$ cat config.mk
export PLATFORM = asap7
export DESIGN_NAME = ps2_host_tx
export DESIGN_NICKNAME = d
export VERILOG_FILES = /design/src/rtl/ps2_host_tx.sv
export SDC_FILE = /design/constraint.sdc
export NUM_CORES = 1
export LEC_CHECK = 0
export ABC_AREA = 1
export BUFFER_PORTS_ARGS = -buffer_cell BUFx3_ASAP7_75t_R
export CAP_MARGIN = 20
export CORE_ASPECT_RATIO = 1.75
export CORE_MARGIN = 1
export CORE_UTILIZATION = 65
export CORNER = TC
export CTS_CLUSTER_DIAMETER = 30
export DETAILED_ROUTE_END_ITERATION = 12
export PLACE_DENSITY = 0.95
export SLEW_MARGIN = 20
export SYNTH_ARGS = -nofsm -noshare
export SYNTH_HDL_FRONTEND = slang
export SYNTH_SLANG_ARGS = --single-unit
export TNS_END_PERCENT = 1
$ cat constraint.sdc
# times in ps, capacitances in fF
create_clock -name clk -period 880 [get_ports clk]
set_input_delay 44 -clock clk [delete_from_list [all_inputs] [get_ports clk]]
set_output_delay 44 -clock clk [all_outputs]
set_load 10 [all_outputs]
$ cat src/rtl/ps2_host_tx.sv
// ps2_host_tx
// Host-to-device PS/2 transmitter. Sends one command byte to the attached
// device over the shared PS/2 clock/data pair. Both lines are driven
// open-collector: an *_oe output of 1 pulls the line low, 0 releases it.
//
// Ports
//   clk          system clock
//   reset        asynchronous active-low reset
//   KEYSIG_CLK   PS/2 clock line as read back (asynchronous)
//   KEYSIG_DATA  PS/2 data line as read back (asynchronous)
//   tx_data      byte to send, latched when a request is accepted
//   tx_start     one-cycle request strobe, honoured only when idle
//   ps2_clk_oe   1 = pull PS/2 clock low
//   ps2_data_oe  1 = pull PS/2 data low
//   busy         high from the accepted request until done
//   done         one-cycle completion pulse
//   err          missing acknowledge or timeout; valid at done, held
//                until the next accepted request
//
// State table
//   state    | meaning
//   IDLE     | lines released, waiting for tx_start
//   INHIBIT  | clock held low for INHIBIT_CYCLES cycles
//   RTS      | request-to-send: clock and data both held low, one cycle
//   SEND     | clock released, shifting start/data/parity/stop on device clock
//   ACK      | data released, sampling the device acknowledge
//   WAIT_REL | waiting for the device to release both lines
//   FIN      | done pulse, then back to IDLE

module ps2_host_tx #(
    parameter int INHIBIT_CYCLES = 12000,
    parameter int TIMEOUT_CYCLES = 2000000
) (
    input  logic       clk,
    input  logic       reset,
    input  logic       KEYSIG_CLK,
    input  logic       KEYSIG_DATA,
    input  logic [7:0] tx_data,
    input  logic       tx_start,
    output logic       ps2_clk_oe,
    output logic       ps2_data_oe,
    output logic       busy,
    output logic       done,
    output logic       err
);

    localparam logic [2:0] S_IDLE     = 3'd0;
    localparam logic [2:0] S_INHIBIT  = 3'd1;
    localparam logic [2:0] S_RTS      = 3'd2;
    localparam logic [2:0] S_SEND     = 3'd3;
    localparam logic [2:0] S_ACK      = 3'd4;
    localparam logic [2:0] S_WAIT_REL = 3'd5;
    localparam logic [2:0] S_FIN      = 3'd6;

    // Down-counters are loaded with N-1 so the terminal count (zero) falls
    // on the last cycle of an N-cycle interval.
    localparam logic [13:0] INH_LOAD = 14'(INHIBIT_CYCLES - 1);
    localparam logic [20:0] TO_LOAD  = 21'(TIMEOUT_CYCLES - 1);

    logic [2:0]  state_q, state_d;
    logic [13:0] inh_cnt_q, inh_cnt_d;
    logic [20:0] to_cnt_q, to_cnt_d;
    logic [3:0]  bit_idx_q, bit_idx_d;
    logic [7:0]  data_q, data_d;
    logic        parity_q, parity_d;
    logic        data_oe_q, data_oe_d;
    logic        err_q, err_d;

    logic kclk_s1_q, kclk_s2_q, kclk_prev_q;
    logic kdat_s1_q, kdat_s2_q;

    logic fe;
    logic to_active;
    logic to_hit;
    logic cur_bit;

    // Synchronizers reset to 1 so an idle (pulled-up) bus gives no false edge.
    always_ff @(posedge clk or negedge reset) begin
        if (!reset) begin
            kclk_s1_q   <= 1'b1;
            kclk_s2_q   <= 1'b1;
            kclk_prev_q <= 1'b1;
            kdat_s1_q   <= 1'b1;
            kdat_s2_q   <= 1'b1;
        end else begin
            kclk_s1_q   <= KEYSIG_CLK;
            kclk_s2_q   <= kclk_s1_q;
            kclk_prev_q <= kclk_s2_q;
            kdat_s1_q   <= KEYSIG_DATA;
            kdat_s2_q   <= kdat_s1_q;
        end
    end

    assign fe = kclk_prev_q & ~kclk_s2_q;

    assign to_active = (state_q == S_SEND) || (state_q == S_ACK) || (state_q == S_WAIT_REL);
    assign to_hit    = to_active && (to_cnt_q == 21'd0);

    // Serial bit order: data LSB first, then odd parity, then stop (released).
    always_comb begin
        if (bit_idx_q < 4'd8) begin
            cur_bit = data_q[bit_idx_q[2:0]];
        end else if (bit_idx_q == 4'd8) begin
            cur_bit = parity_q;
        end else begin
            cur_bit = 1'b1;
        end
    end

    always_comb begin
        state_d   = state_q;
        inh_cnt_d = inh_cnt_q;
        to_cnt_d  = to_cnt_q;
        bit_idx_d = bit_idx_q;
        data_d    = data_q;
        parity_d  = parity_q;
        data_oe_d = data_oe_q;
        err_d     = err_q;

        case (state_q)
            S_IDLE: begin
                if (tx_start) begin
                    data_d    = tx_data;
                    parity_d  = ~^tx_data;
                    err_d     = 1'b0;
                    bit_idx_d = 4'd0;
                    inh_cnt_d = INH_LOAD;
                    state_d   = S_INHIBIT;
                end
            end
            S_INHIBIT: begin
                if (inh_cnt_q == 14'd0) begin
                    state_d = S_RTS;
                end else begin
                    inh_cnt_d = inh_cnt_q - 14'd1;
                end
            end
            S_RTS: begin
                to_cnt_d  = TO_LOAD;
                data_oe_d = 1'b1;
                state_d   = S_SEND;
            end
            S_SEND: begin
                if (to_hit) begin
                    err_d   = 1'b1;
                    state_d = S_FIN;
                end else begin
                    to_cnt_d = to_cnt_q - 21'd1;
                    if (fe) begin
                        data_oe_d = ~cur_bit;
                        bit_idx_d = bit_idx_q + 4'd1;
                        if (bit_idx_q == 4'd9) begin
                            state_d = S_ACK;
                        end
                    end
                end
            end
            S_ACK: begin
                if (to_hit) begin
                    err_d   = 1'b1;
                    state_d = S_FIN;
                end else begin
                    to_cnt_d = to_cnt_q - 21'd1;
                    if (fe) begin
                        err_d   = kdat_s2_q;
                        state_d = S_WAIT_REL;
                    end
                end
            end
            S_WAIT_REL: begin
                if (to_hit) begin
                    err_d   = 1'b1;
                    state_d = S_FIN;
                end else begin
                    to_cnt_d = to_cnt_q - 21'd1;
                    if (kclk_s2_q && kdat_s2_q) begin
                        state_d = S_FIN;
                    end
                end
            end
            S_FIN: begin
                state_d = S_IDLE;
            end
            default: begin
                state_d = S_IDLE;
            end
        endcase
    end

    always_ff @(posedge clk or negedge reset) begin
        if (!reset) begin
            state_q   <= S_IDLE;
            inh_cnt_q <= 14'd0;
            to_cnt_q  <= 21'd0;
            bit_idx_q <= 4'd0;
            data_q    <= 8'd0;
            parity_q  <= 1'b0;
            data_oe_q <= 1'b0;
            err_q     <= 1'b0;
        end else begin
            state_q   <= state_d;
            inh_cnt_q <= inh_cnt_d;
            to_cnt_q  <= to_cnt_d;
            bit_idx_q <= bit_idx_d;
            data_q    <= data_d;
            parity_q  <= parity_d;
            data_oe_q <= data_oe_d;
            err_q     <= err_d;
        end
    end

    // Outputs decode straight from state so reset releases the lines at once
    // and a timeout drops data in the very cycle it fires.
    assign ps2_clk_oe  = (state_q == S_INHIBIT) || (state_q == S_RTS);
    assign ps2_data_oe = (state_q == S_RTS) || ((state_q == S_SEND) && data_oe_q && !to_hit);
    assign busy        = (state_q != S_IDLE) && (state_q != S_FIN);
    assign done        = (state_q == S_FIN);
    assign err         = err_q;

endmodule

==> results of run 1 <==
area by class of cell:
type                            instances  area, um2
Sequential cell                        58       22.0
Inverter                               52       2.45
Tie cell                               58       2.54
Clock buffer                           13       1.34
Fill cell                             403       18.4
Timing Repair Buffer                   22       1.85
Multi-Input combinational cell        263       27.3
Tap cell                               86       2.51
what timing repair did:
action | in CTS | in global routing
hold buffers | 4 | 1
setup buffers | 0 | 0
endpoints found under the hold margin | 2 | 1
worst max-delay path, stage by stage (launching register included):
cell         delay (ps)
DFFASRHQNx1          88
INVx1                41
NOR2x1               85
INVx1                97
NAND2x1              34
BUFx3                36
through the flow:
| step | instance area [um2] | power (mW) | setup WS (ps) | std cells |
|---|---|---|---|---|
| CTS | 59.9 | 0.426 | 392 | 551 |
| floorplan | 55.3 | 0.357 | 542 | 439 |
| global route | 59.9 | 0.442 | 373 | 552 |
| finish | 59.9 | 0.426 | 389 | 552 |
| global placement | 58.2 | 0.369 | 467 | 534 |
| detailed placement | 58.2 | 0.374 | 460 | 534 |
routing by layer:
| metal | GRT usage (%) | share of wire (%) | vias to the layer above | wire (um) |
|---|---|---|---|---|
| M1 | - | - | 1351 | - |
| M2 | 17.5 | 29 | 1932 | 258 |
| M3 | 22.4 | 60 | 172 | 524 |
| M4 | 1.56 | 6.8 | 32 | 60 |
| M5 | 4.29 | 3.9 | 0 | 34 |
| M6 | 0 | 0 | 0 | 0 |
| M7 | 0 | 0 | - | 0 |
cells in the mapped netlist (all sizes together):
| cell | instances |
|---|---|
| AND2 | 10 |
| AND3 | 27 |
| AO21 | 37 |
| AO221 | 1 |
| AOI21 | 31 |
| AOI211 | 1 |
| AOI22 | 3 |
| BUF | 8 |
| DFFASRHQN | 58 |
| INV | 52 |
| NAND2 | 40 |
| NAND3 | 5 |
| NOR2 | 48 |
| NOR3 | 3 |
| OA21 | 14 |
| OA211 | 2 |
| OA22 | 1 |
| OAI21 | 20 |
| OR2 | 2 |
| OR3 | 7 |
| TIEHI | 1 |
| XNOR2 | 3 |
| XOR2 | 8 |
worst paths after layout:
kind,cells past startpoint,endpoint,startpoint
worst max register to register,5,to_cnt_q[6]$_DFFE_PN0P_,state_q[2]$_DFFE_PN0P_
min in group asynchronous,1,to_cnt_q[15]$_DFFE_PN0P_,reset
worst min-delay path,2,data_q[5]$_DFFE_PN0P_,tx_data[5]
max in group asynchronous,1,kclk_prev_q$_DFF_PN1_,reset
worst max-delay path,5,ps2_clk_oe,state_q[2]$_DFFE_PN0P_
worst min register to register,1,kdat_s2_q$_DFF_PN1_,kdat_s1_q$_DFF_PN1_
state kept, by name (all words and copies together), names as in the netlist:
name,flops
bit_idx_q,4
data_oe_q,1
data_q,8
err,1
inh_cnt_q,14
kclk_prev_q,1
kclk_s1_q,1
kclk_s2_q,1
kdat_s1_q,1
kdat_s2_q,1
parity_q,1
state_q,3
to_cnt_q,21
cell usage in the layout (no fill, tap or decap), drive strengths merged, types with 2 or more instances in the layout:
cell and n:
AND2 10, AND3 27, AO21 37, AOI21 31, AOI22 3, BUF 35, DFFASRHQN 58, INV 52
NAND2 40, NAND3 5, NOR2 48, NOR3 3, OA21 14, OA211 2, OAI21 20, OR2 2
OR3 7, TIEHI 58, XNOR2 3, XOR2 8
power groups by stage:
stage,Combinational [mW],Sequential (mW),Clock (mW)
2_1_floorplan,0.216,0.142,0
3_3_place_gp,0.221,0.148,0
3_5_place_dp,0.225,0.149,0
4_1_cts,0.227,0.148,0.0512
5_1_grt,0.238,0.150,0.0542
6_report,0.227,0.148,0.0509
logic make-up (layout without fill, tap and decap cells):
logic type             count (synthesis)  in the layout  synth area share (%)
AND/OR/NAND/NOR                      142            142                  26.0
XOR/XNOR                              11             11                  3.34
AO/OA/AOI/OAI                        110            110                  22.3
buffers and inverters                 60             87                  6.73
other                                  1             58                0.0828
flip-flops                            58             58                  41.6
==> reports/qor.yml, run 1 <==
synth.distinct_cells: 33
fmax_mhz: 2040
cts_tree: "built"
p_switching_uw: 199
grt_util_all_layers_pct: 9.50
drtAntennaViolNets: 0
critPathKind: "reg -> out"
syn2layout_area_growth_pct: 13.4
viasPerCell: 6.32
clk_pin_slew_ps: 18
io_buffers: 17
fin_crit_ps: 491
crit_path_start_kind: "flop"
num_io_pins: 18
drc: 0
synthCells: 382
grt_setup_unrepaired: "no"
grt_pass1_vias: 3362
clock_latency_ps: 61
worst_pin_slew_ps: 182
drive_gt1_share_pct: 19.7
leakagePower_nw: 40.6
fp.dieW_um: 8.82
cap_violations: 0
cts_buffers: 9
drt-initial-drc-count: 58
worst_ep_required_time_ps: 836
p_int_uw: 227
period_share_pct: 55.8
outcome: "finished, final reports clean"
r2r_slack_ps: 482
netlist_area_um2: 52.8
die_h_um: 13.9
ctsResizeCount: 0
critPathMaxFanout: 14
ctsRootBufferMaster: "BUFx4"
antennaDiodeCount: 0
ir_drop_v: 0.00246
grt_max_degree: 59
seq_power_share_pct: 34.7
synth_area_per_cell_um2: 0.138
drv_slew: 0
finClkSkew_ps: 4.07
synth_area_leaders: "DFFASRHQNx1, NOR2x1, AOI21x1, AO21x1, NAND2x1"
grt_pass1_wl_um: 1490
core_um2: 78.4
firstDrtPassIters: 2
routed_wl_um: 877
synth_top_area_share_pct: 41.6
setup_tns_ps: 0
overflow: 0
h-tree-depth: 3
clkPwrFrac_pct: 11.9
yosysWarnings: 1
ys_ff_latch: 58
relSlewSlack_pct: 43.2
ctsLongestPathBuffers: 2
nNetsFinal: 477
p_sw_share_pct: 46.8
wl_per_cell_um: 1.59
rows: 43
clock_sinks: 58
cellPowerDensity_nw_per_um2: 7110
die_area_um2: 123
cp-end-kind: "primary output"
finalHoldViolCount: 0
gp_congestion: 0.529
fin_util_pct: 76.5
num_vias: 3487
power_frac_comb_pct: 53.4
setup_viol: 0
initial_core_util_pct: 67.4
ys_seq_area_share_pct: 41.6
worst_hold_slack_ps: 4.38
dp_hpwl_um: 670
synth.largest_area_cell: "DFFASRHQNx1"
critPathArrivalTime_ps: 447
hold_class: "in -> reg"
(Power assumes the default switching activity.)
==> inputs of run 2 (changes only) <==
--- a/config.mk
+++ b/config.mk
@@ -10,11 +10,11 @@
 export CAP_MARGIN = 20
 export CORE_ASPECT_RATIO = 1.75
 export CORE_MARGIN = 1
-export CORE_UTILIZATION = 65
+export CORE_UTILIZATION = 62
 export CORNER = TC
 export CTS_CLUSTER_DIAMETER = 30
 export DETAILED_ROUTE_END_ITERATION = 12
-export PLACE_DENSITY = 0.95
+export PLACE_DENSITY = 0.92
 export SLEW_MARGIN = 20
 export SYNTH_ARGS = -nofsm -noshare
 export SYNTH_HDL_FRONTEND = slang
==> constraint.sdc (replaced) <==
# times in ps, capacitances in fF
create_clock -name clk -period 490 [get_ports clk]
set_input_delay 24.5 -clock clk [delete_from_list [all_inputs] [get_ports clk]]
set_output_delay 24.5 -clock clk [all_outputs]
set_load 10 [all_outputs]
==> run 2 against run 1 <==
Clock power rose by 87%. Sequential share of layout area fell by 0.79 points. Non-clock buffer count grew 16. Largest cell class unchanged. Routed wire length grew 5.4%. Hold slack lost 2.0 ps. Die area is 3.9% higher. Via count rose by 3.4%.
==> reports/qor.yml, run 2 (synthesis gave the netlist of run 1 again) <==
num_vias: 3607  # was 3487
h-tree-depth: 3  # unchanged
placed_area_um2: 58.4  # was 58.2 um2
fin_crit_ps: 427
worst_ep_required_time_ps: 466  # was 836 ps
setup_viol: 0  # unchanged
fin_util_pct: 74.6  # was 76.5%
antennaDiodeCount: 0  # unchanged
grt_util_all_layers_pct: 9.69  # was 9.50%
finalHoldViolCount: 0  # unchanged
leakagePower_nw: 41.9  # was 40.6 nW
critPathMaxFanout: 14  # unchanged
instances_no_fill: 570  # was 552
viasPerCell: 6.33  # was 6.32
grt_max_degree: 59  # unchanged
clock_latency_ps: 61  # about the same
dp_hpwl_um: 718  # was 670 um
fmax_mhz: 2340
ctsRootBufferMaster: "BUFx4"  # unchanged
ctsLongestPathBuffers: 2  # unchanged
cp_slowest_cell: "DFFASRHQNx1"  # was INVx1
cts_buffers: 9  # unchanged
r2r_slack_ps: 107  # was 482 ps
fp.dieW_um: 8.98  # was 8.82 um
period_share_pct: 87.1
clk_pin_slew_ps: 19  # was 18 ps
ctsResizeCount: 0  # unchanged
cellPowerDensity_nw_per_um2: 12600  # was 7110 nW/um2
initial_core_util_pct: 64.3  # was 67.4%
grt_pass1_vias: 3475  # was 3362
critPathArrivalTime_ps: 402  # was 447 ps
overflow: 0  # unchanged
rows: 44  # was 43
hold_class: "in -> async"  # was in -> reg
drt-initial-drc-count: 35  # was 58
nNetsFinal: 493  # was 477
critical_path.cell_chain: "INVx1, NOR2x1, BUFx3, INVx1, OAI21x1, BUFx3"  # was INVx1, NOR2x1, INVx1, NAND2x1, BUFx3
syn2layout_area_growth_pct: 15.9  # was 13.4%
die_h_um: 14.2  # was 13.9 um
max_stage_delay_ps: 91  # was 97 ps
layout_common_cells: "DFFASRHQNx1, TIEHIx1, INVx1"  # unchanged
post-place-cells: 537  # was 534
drc: 0  # unchanged
largest_register_ffs: 21  # unchanged
post-cts-setup-buffer-count: 0  # unchanged
finalPower_uw: 773  # was 426 uW
final_area_um2: 61.2  # was 59.9 um2
die_area_um2: 128  # was 123 um2
critPathKind: "reg -> out"  # unchanged
wl_per_cell_um: 1.62  # was 1.59 um
clock_sinks: 58  # unchanged
finClkSkew_ps: 3.95  # was 4.07 ps
ir_drop_v: 0.00263  # was 0.00246 V
relSlewSlack_pct: 43.1  # was 43.2%
outcome: "finished, final reports clean"  # unchanged
drive_gt1_share_pct: 22.4  # was 19.7%
gp_congestion: 0.535  # was 0.529
routed_wl_um: 924  # was 877 um
drtAntennaViolNets: 0  # unchanged
crit_path_start_kind: "flop"  # unchanged
drv_slew: 0  # unchanged
cts_hold_buf: 17  # was 4
io_buffers: 17  # unchanged
core_um2: 82.1  # was 78.4 um2
firstDrtPassIters: 4  # was 2
cts_tree: "built"  # unchanged
grt_setup_unrepaired: "no"  # unchanged
top_register: "to_cnt_q"  # unchanged
top_regs: "to_cnt_q (21), inh_cnt_q (14), data_q (8)"  # unchanged
num_io_pins: 18  # unchanged
cap_violations: 0  # unchanged
cp-end-kind: "primary output"  # unchanged
worst_pin_slew_ps: 182  # about the same
setup_tns_ps: 0  # unchanged
grt_pass1_wl_um: 1520  # was 1490 um
## run 2: cell count changes in the layout (fill, tap and decap cells not counted), sizes merged
cell and delta:
BUF +16
## run 2: cell type report
type	instances	area [um2]
Multi-Input combinational cell	263	27.3
Sequential cell	58	22.0
Fill cell	416	20.9
Timing Repair Buffer	38	3.03
Tap cell	88	2.57
Tie cell	58	2.54
Inverter	52	2.45
Clock buffer	13	1.41
## run 2: routing by layer
metal	vias up	GRT usage [%]	routed length (um)
M7	-	0	0
M6	0	0	0
M5	0	4.09	41
M4	41	2.48	58
M3	200	23.4	563
M2	1983	16.6	260
M1	1383	-	-
## run 2: power breakdown
part           internal (mW)  total, mW  switching [mW]
sequential             0.205      0.266          0.0604
clock                 0.0503     0.0954          0.0451
combinational          0.157      0.412           0.255
total                  0.412      0.773           0.361
## run 2: worst max-delay path: cells and delay by family (launching register included)
family                 cells  cell delay (ps)
buffers and inverters      4              196
flip-flops                 1               91
AND/OR/NAND/NOR            1               22
AO/OA/AOI/OAI              1               27
## run 2: path summary, 6_finish.rpt
check / cells after the start / startpoint / endpoint
max reg2reg: 7 / state_q[2]$_DFFE_PN0P_ / bit_idx_q[3]$_DFFE_PN0P_
min reg2reg: 1 / kclk_s1_q$_DFF_PN1_ / kclk_s2_q$_DFF_PN1_
max in group asynchronous: 2 / reset / kdat_s1_q$_DFF_PN1_
min: 2 / reset / inh_cnt_q[6]$_DFFE_PN0P_
min in group clk: 4 / KEYSIG_DATA / kdat_s1_q$_DFF_PN1_
max: 6 / state_q[2]$_DFFE_PN0P_ / ps2_data_oe
## run 2: through the flow
| step | hold slack [ps] | setup WS, ps |
|---|---|---|
| CTS | 0.0641 | 65.8 |
| global placement | 28.6 | 117 |
| global route | 2.20 | 48.6 |
| floorplan | -2.17 | 152 |
| detailed placement | 28.7 | 111 |
| finish | 2.38 | 63.1 |
==> inputs of run 3 (changes only) <==
--- a/config.mk
+++ b/config.mk
@@ -7,13 +7,13 @@
 export LEC_CHECK = 0
 export ABC_AREA = 1
 export BUFFER_PORTS_ARGS = -buffer_cell BUFx3_ASAP7_75t_R
-export CAP_MARGIN = 20
 export CORE_ASPECT_RATIO = 1.75
-export CORE_MARGIN = 1
+export CORE_MARGIN = 1.5
 export CORE_UTILIZATION = 62
 export CORNER = TC
 export CTS_CLUSTER_DIAMETER = 30
 export DETAILED_ROUTE_END_ITERATION = 12
+export HOLD_SLACK_MARGIN = 10.0
 export PLACE_DENSITY = 0.92
 export SLEW_MARGIN = 20
 export SYNTH_ARGS = -nofsm -noshare
==> run 3 against run 2 <==
Flip-flop and latch count unchanged. Global-route usage shrank 1.4 points. Count of clock-buffer cells in the layout up 1. Routed wire length increased by 3.4%. Die area increased by 19%. Clock skew grew 0.23 ps. Sequential share of layout area down 0.57 points. Via count grew 1.5%. Sequential power hardly changed.
==> reports/qor.yml, run 3 (synthesis gave the netlist of run 1 again) <==
grt_util_all_layers_pct: 8.25  # was 9.69%
syn2layout_area_growth_pct: 17.8  # was 15.9%
antennaDiodeCount: 0  # unchanged
num_vias: 3660  # was 3607
grt_setup_unrepaired: "no"  # unchanged
setup_viol: 0  # unchanged
placed_area_um2: 58.4  # unchanged
drtAntennaViolNets: 0  # unchanged
final_area_um2: 62.2  # was 61.2 um2
use_m3_pct: 19.2  # was 23.4%
crit_buf_inv: 3  # was 4
instances_no_fill: 578  # was 570
die_area_um2: 152  # was 128 um2
worst_hold_slack_ps: 12.8  # was 2.38 ps
nNetsFinal: 498  # was 493
fp.dieW_um: 9.98  # was 8.98 um
viasPerCell: 6.33  # about the same
overflow: 0  # unchanged
cap_violations: 0  # unchanged
period_share_pct: 86.1  # was 87.1%
r2r_cells: 7  # unchanged
top_register: "to_cnt_q"  # unchanged
cts_hold_buf: 25  # was 17
fin_crit_ps: 422  # was 427 ps
grt_max_degree: 50  # was 59
gp_congestion: 0.545  # was 0.535
ctsResizeCount: 0  # unchanged
clock_latency_ps: 62  # was 61 ps
drv_slew: 0  # unchanged
leakagePower_nw: 43.5  # was 41.9 nW
r2r_slack_ps: 103  # was 107 ps
fillCellCount: 388  # was 416
grt_util_m4_pct: 1.28  # was 2.48%
largest_register_ffs: 21  # unchanged
clock_sinks: 58  # unchanged
post-cts-setup-buffer-count: 0  # unchanged
layout_common_cells: "DFFASRHQNx1, TIEHIx1, INVx1"  # unchanged
critPathCapture: "ps2_data_oe"  # unchanged
cp_slowest_cell: "DFFASRHQNx1"  # unchanged
r2r_end: "bit_idx_q[3]$_DFFE_PN0P_"  # unchanged
cp.depth: 5  # was 6
cp-end-kind: "primary output"  # unchanged
worst_ep_required_time_ps: 466  # about the same
crit_path_start_kind: "flop"  # unchanged
hold_class: "in -> reg"  # was in -> async
relSlewSlack_pct: 49.1  # was 43.1%
multi_input_area_um2: 27.3  # unchanged
regArea_um2: 22.0  # unchanged
finClkSkew_ps: 4.18  # was 3.95 ps
h-tree-depth: 3  # unchanged
critPathKind: "reg -> out"  # unchanged
fmax_mhz: 2370  # was 2340 MHz
drc: 0  # unchanged
wl_per_cell_um: 1.65  # was 1.62 um
worst_pin_slew_ps: 163  # was 182 ps
cts_buffers: 9  # unchanged
critPathMaxFanout: 12  # was 14
firstDrtPassIters: 4  # unchanged
drt-initial-drc-count: 61  # was 35
core_um2: 82.8  # was 82.1 um2
initial_core_util_pct: 63.8  # was 64.3%
r2r_start: "state_q[2]$_DFFE_PN0P_"  # unchanged
cts_tree: "built"  # unchanged
ctsLongestPathBuffers: 2  # unchanged
finalHoldViolCount: 0  # unchanged
rows: 44  # unchanged
num_io_pins: 18  # unchanged
ctsRootBufferMaster: "BUFx4"  # unchanged
gr-usage-m2_pct: 15.5  # was 16.6%
path_common_cell: "INVx1"
finalPower_uw: 805  # was 773 uW
critPathArrivalTime_ps: 398  # was 402 ps
post-place-cells: 537  # unchanged
grt_pass1_vias: 3506  # was 3475
grt.busiest_layer: "M3"  # unchanged
io_buffers: 17  # unchanged
setup_tns_ps: 0  # unchanged
die_h_um: 15.2  # was 14.2 um
cellPowerDensity_nw_per_um2: 12900  # was 12600 nW/um2
critical_path.top_delay_family: "buffers and inverters"  # unchanged
critical_path.cell_chain: "INVx1, NOR2x1, INVx1, OAI21x1, BUFx3"  # was INVx1, NOR2x1, BUFx3, INVx1, OAI21x1, BUFx3
clk_pin_slew_ps: 21  # was 19 ps
outcome: "finished, final reports clean"  # unchanged
cp-startpoint: "state_q[2]$_DFFE_PN0P_"  # unchanged
top_regs: "to_cnt_q (21), inh_cnt_q (14), data_q (8)"  # unchanged
ir_drop_v: 0.00322  # was 0.00263 V
grt_pass1_wl_um: 1620  # was 1520 um
max_stage_delay_ps: 90  # was 91 ps
dp_hpwl_um: 701  # was 718 um
routed_wl_um: 955  # was 924 um
drive_gt1_share_pct: 23.7  # was 22.4%
## run 3: cell types whose count changed in the layout (fill, tap and decap cells not counted), sizes merged
cell	change
BUF	+6
INV	+2
## run 3: worst min path at each step
stage	slack, ps	cells after the start	start	end
2_1_floorplan	-2	0	reset	kclk_prev_q$_DFF_PN1_
3_3_place_gp	29	1	KEYSIG_DATA	kdat_s1_q$_DFF_PN1_
3_5_place_dp	29	1	KEYSIG_DATA	kdat_s1_q$_DFF_PN1_
4_1_cts	12	4	KEYSIG_DATA	kdat_s1_q$_DFF_PN1_
5_1_grt	10	4	KEYSIG_CLK	kclk_s1_q$_DFF_PN1_
6_report	13	4	KEYSIG_CLK	kclk_s1_q$_DFF_PN1_
## run 3: where the power goes
group,internal [mW],leakage (nW),switching [mW]
logic,0.158,30.5,0.255
clock network,0.0736,2.65,0.0518
registers,0.205,10.3,0.0611
total,0.436,43.5,0.368
## run 3: metal layers
layer | vias up | routed length, um
M7 | - | 0
M6 | 0 | 0
M5 | 0 | 37
M4 | 36 | 58
M3 | 197 | 567
M2 | 2031 | 291
M1 | 1396 | -
## run 3: tightest hold or removal path: stages
cell and delay (ps):
BUFx2 15, BUFx2 17, BUFx3 16, BUFx2 17
## run 3: through the flow
stage / util [%] / setup WS [ps]
2_1_floorplan: - / 152
3_3_place_gp: 70.5 / 117
3_5_place_dp: 70.5 / 114
5_1_grt: 75.2 / 54.7
6_report: 75.2 / 68.0
4_1_cts: 75.2 / 75.1
## run 3: layout make-up
| type | instances | area share (%) |
|---|---|---|
| inverters | 52 | 3.94 |
| repair buffers | 43 | 5.46 |
| well taps | 88 | 4.12 |
| clock inverters | 2 | 0.258 |
| multi-input cells | 263 | 43.8 |
| tie cells | 58 | 4.08 |
| clock buffers | 14 | 3.02 |
| flip-flops and latches | 58 | 35.3 |
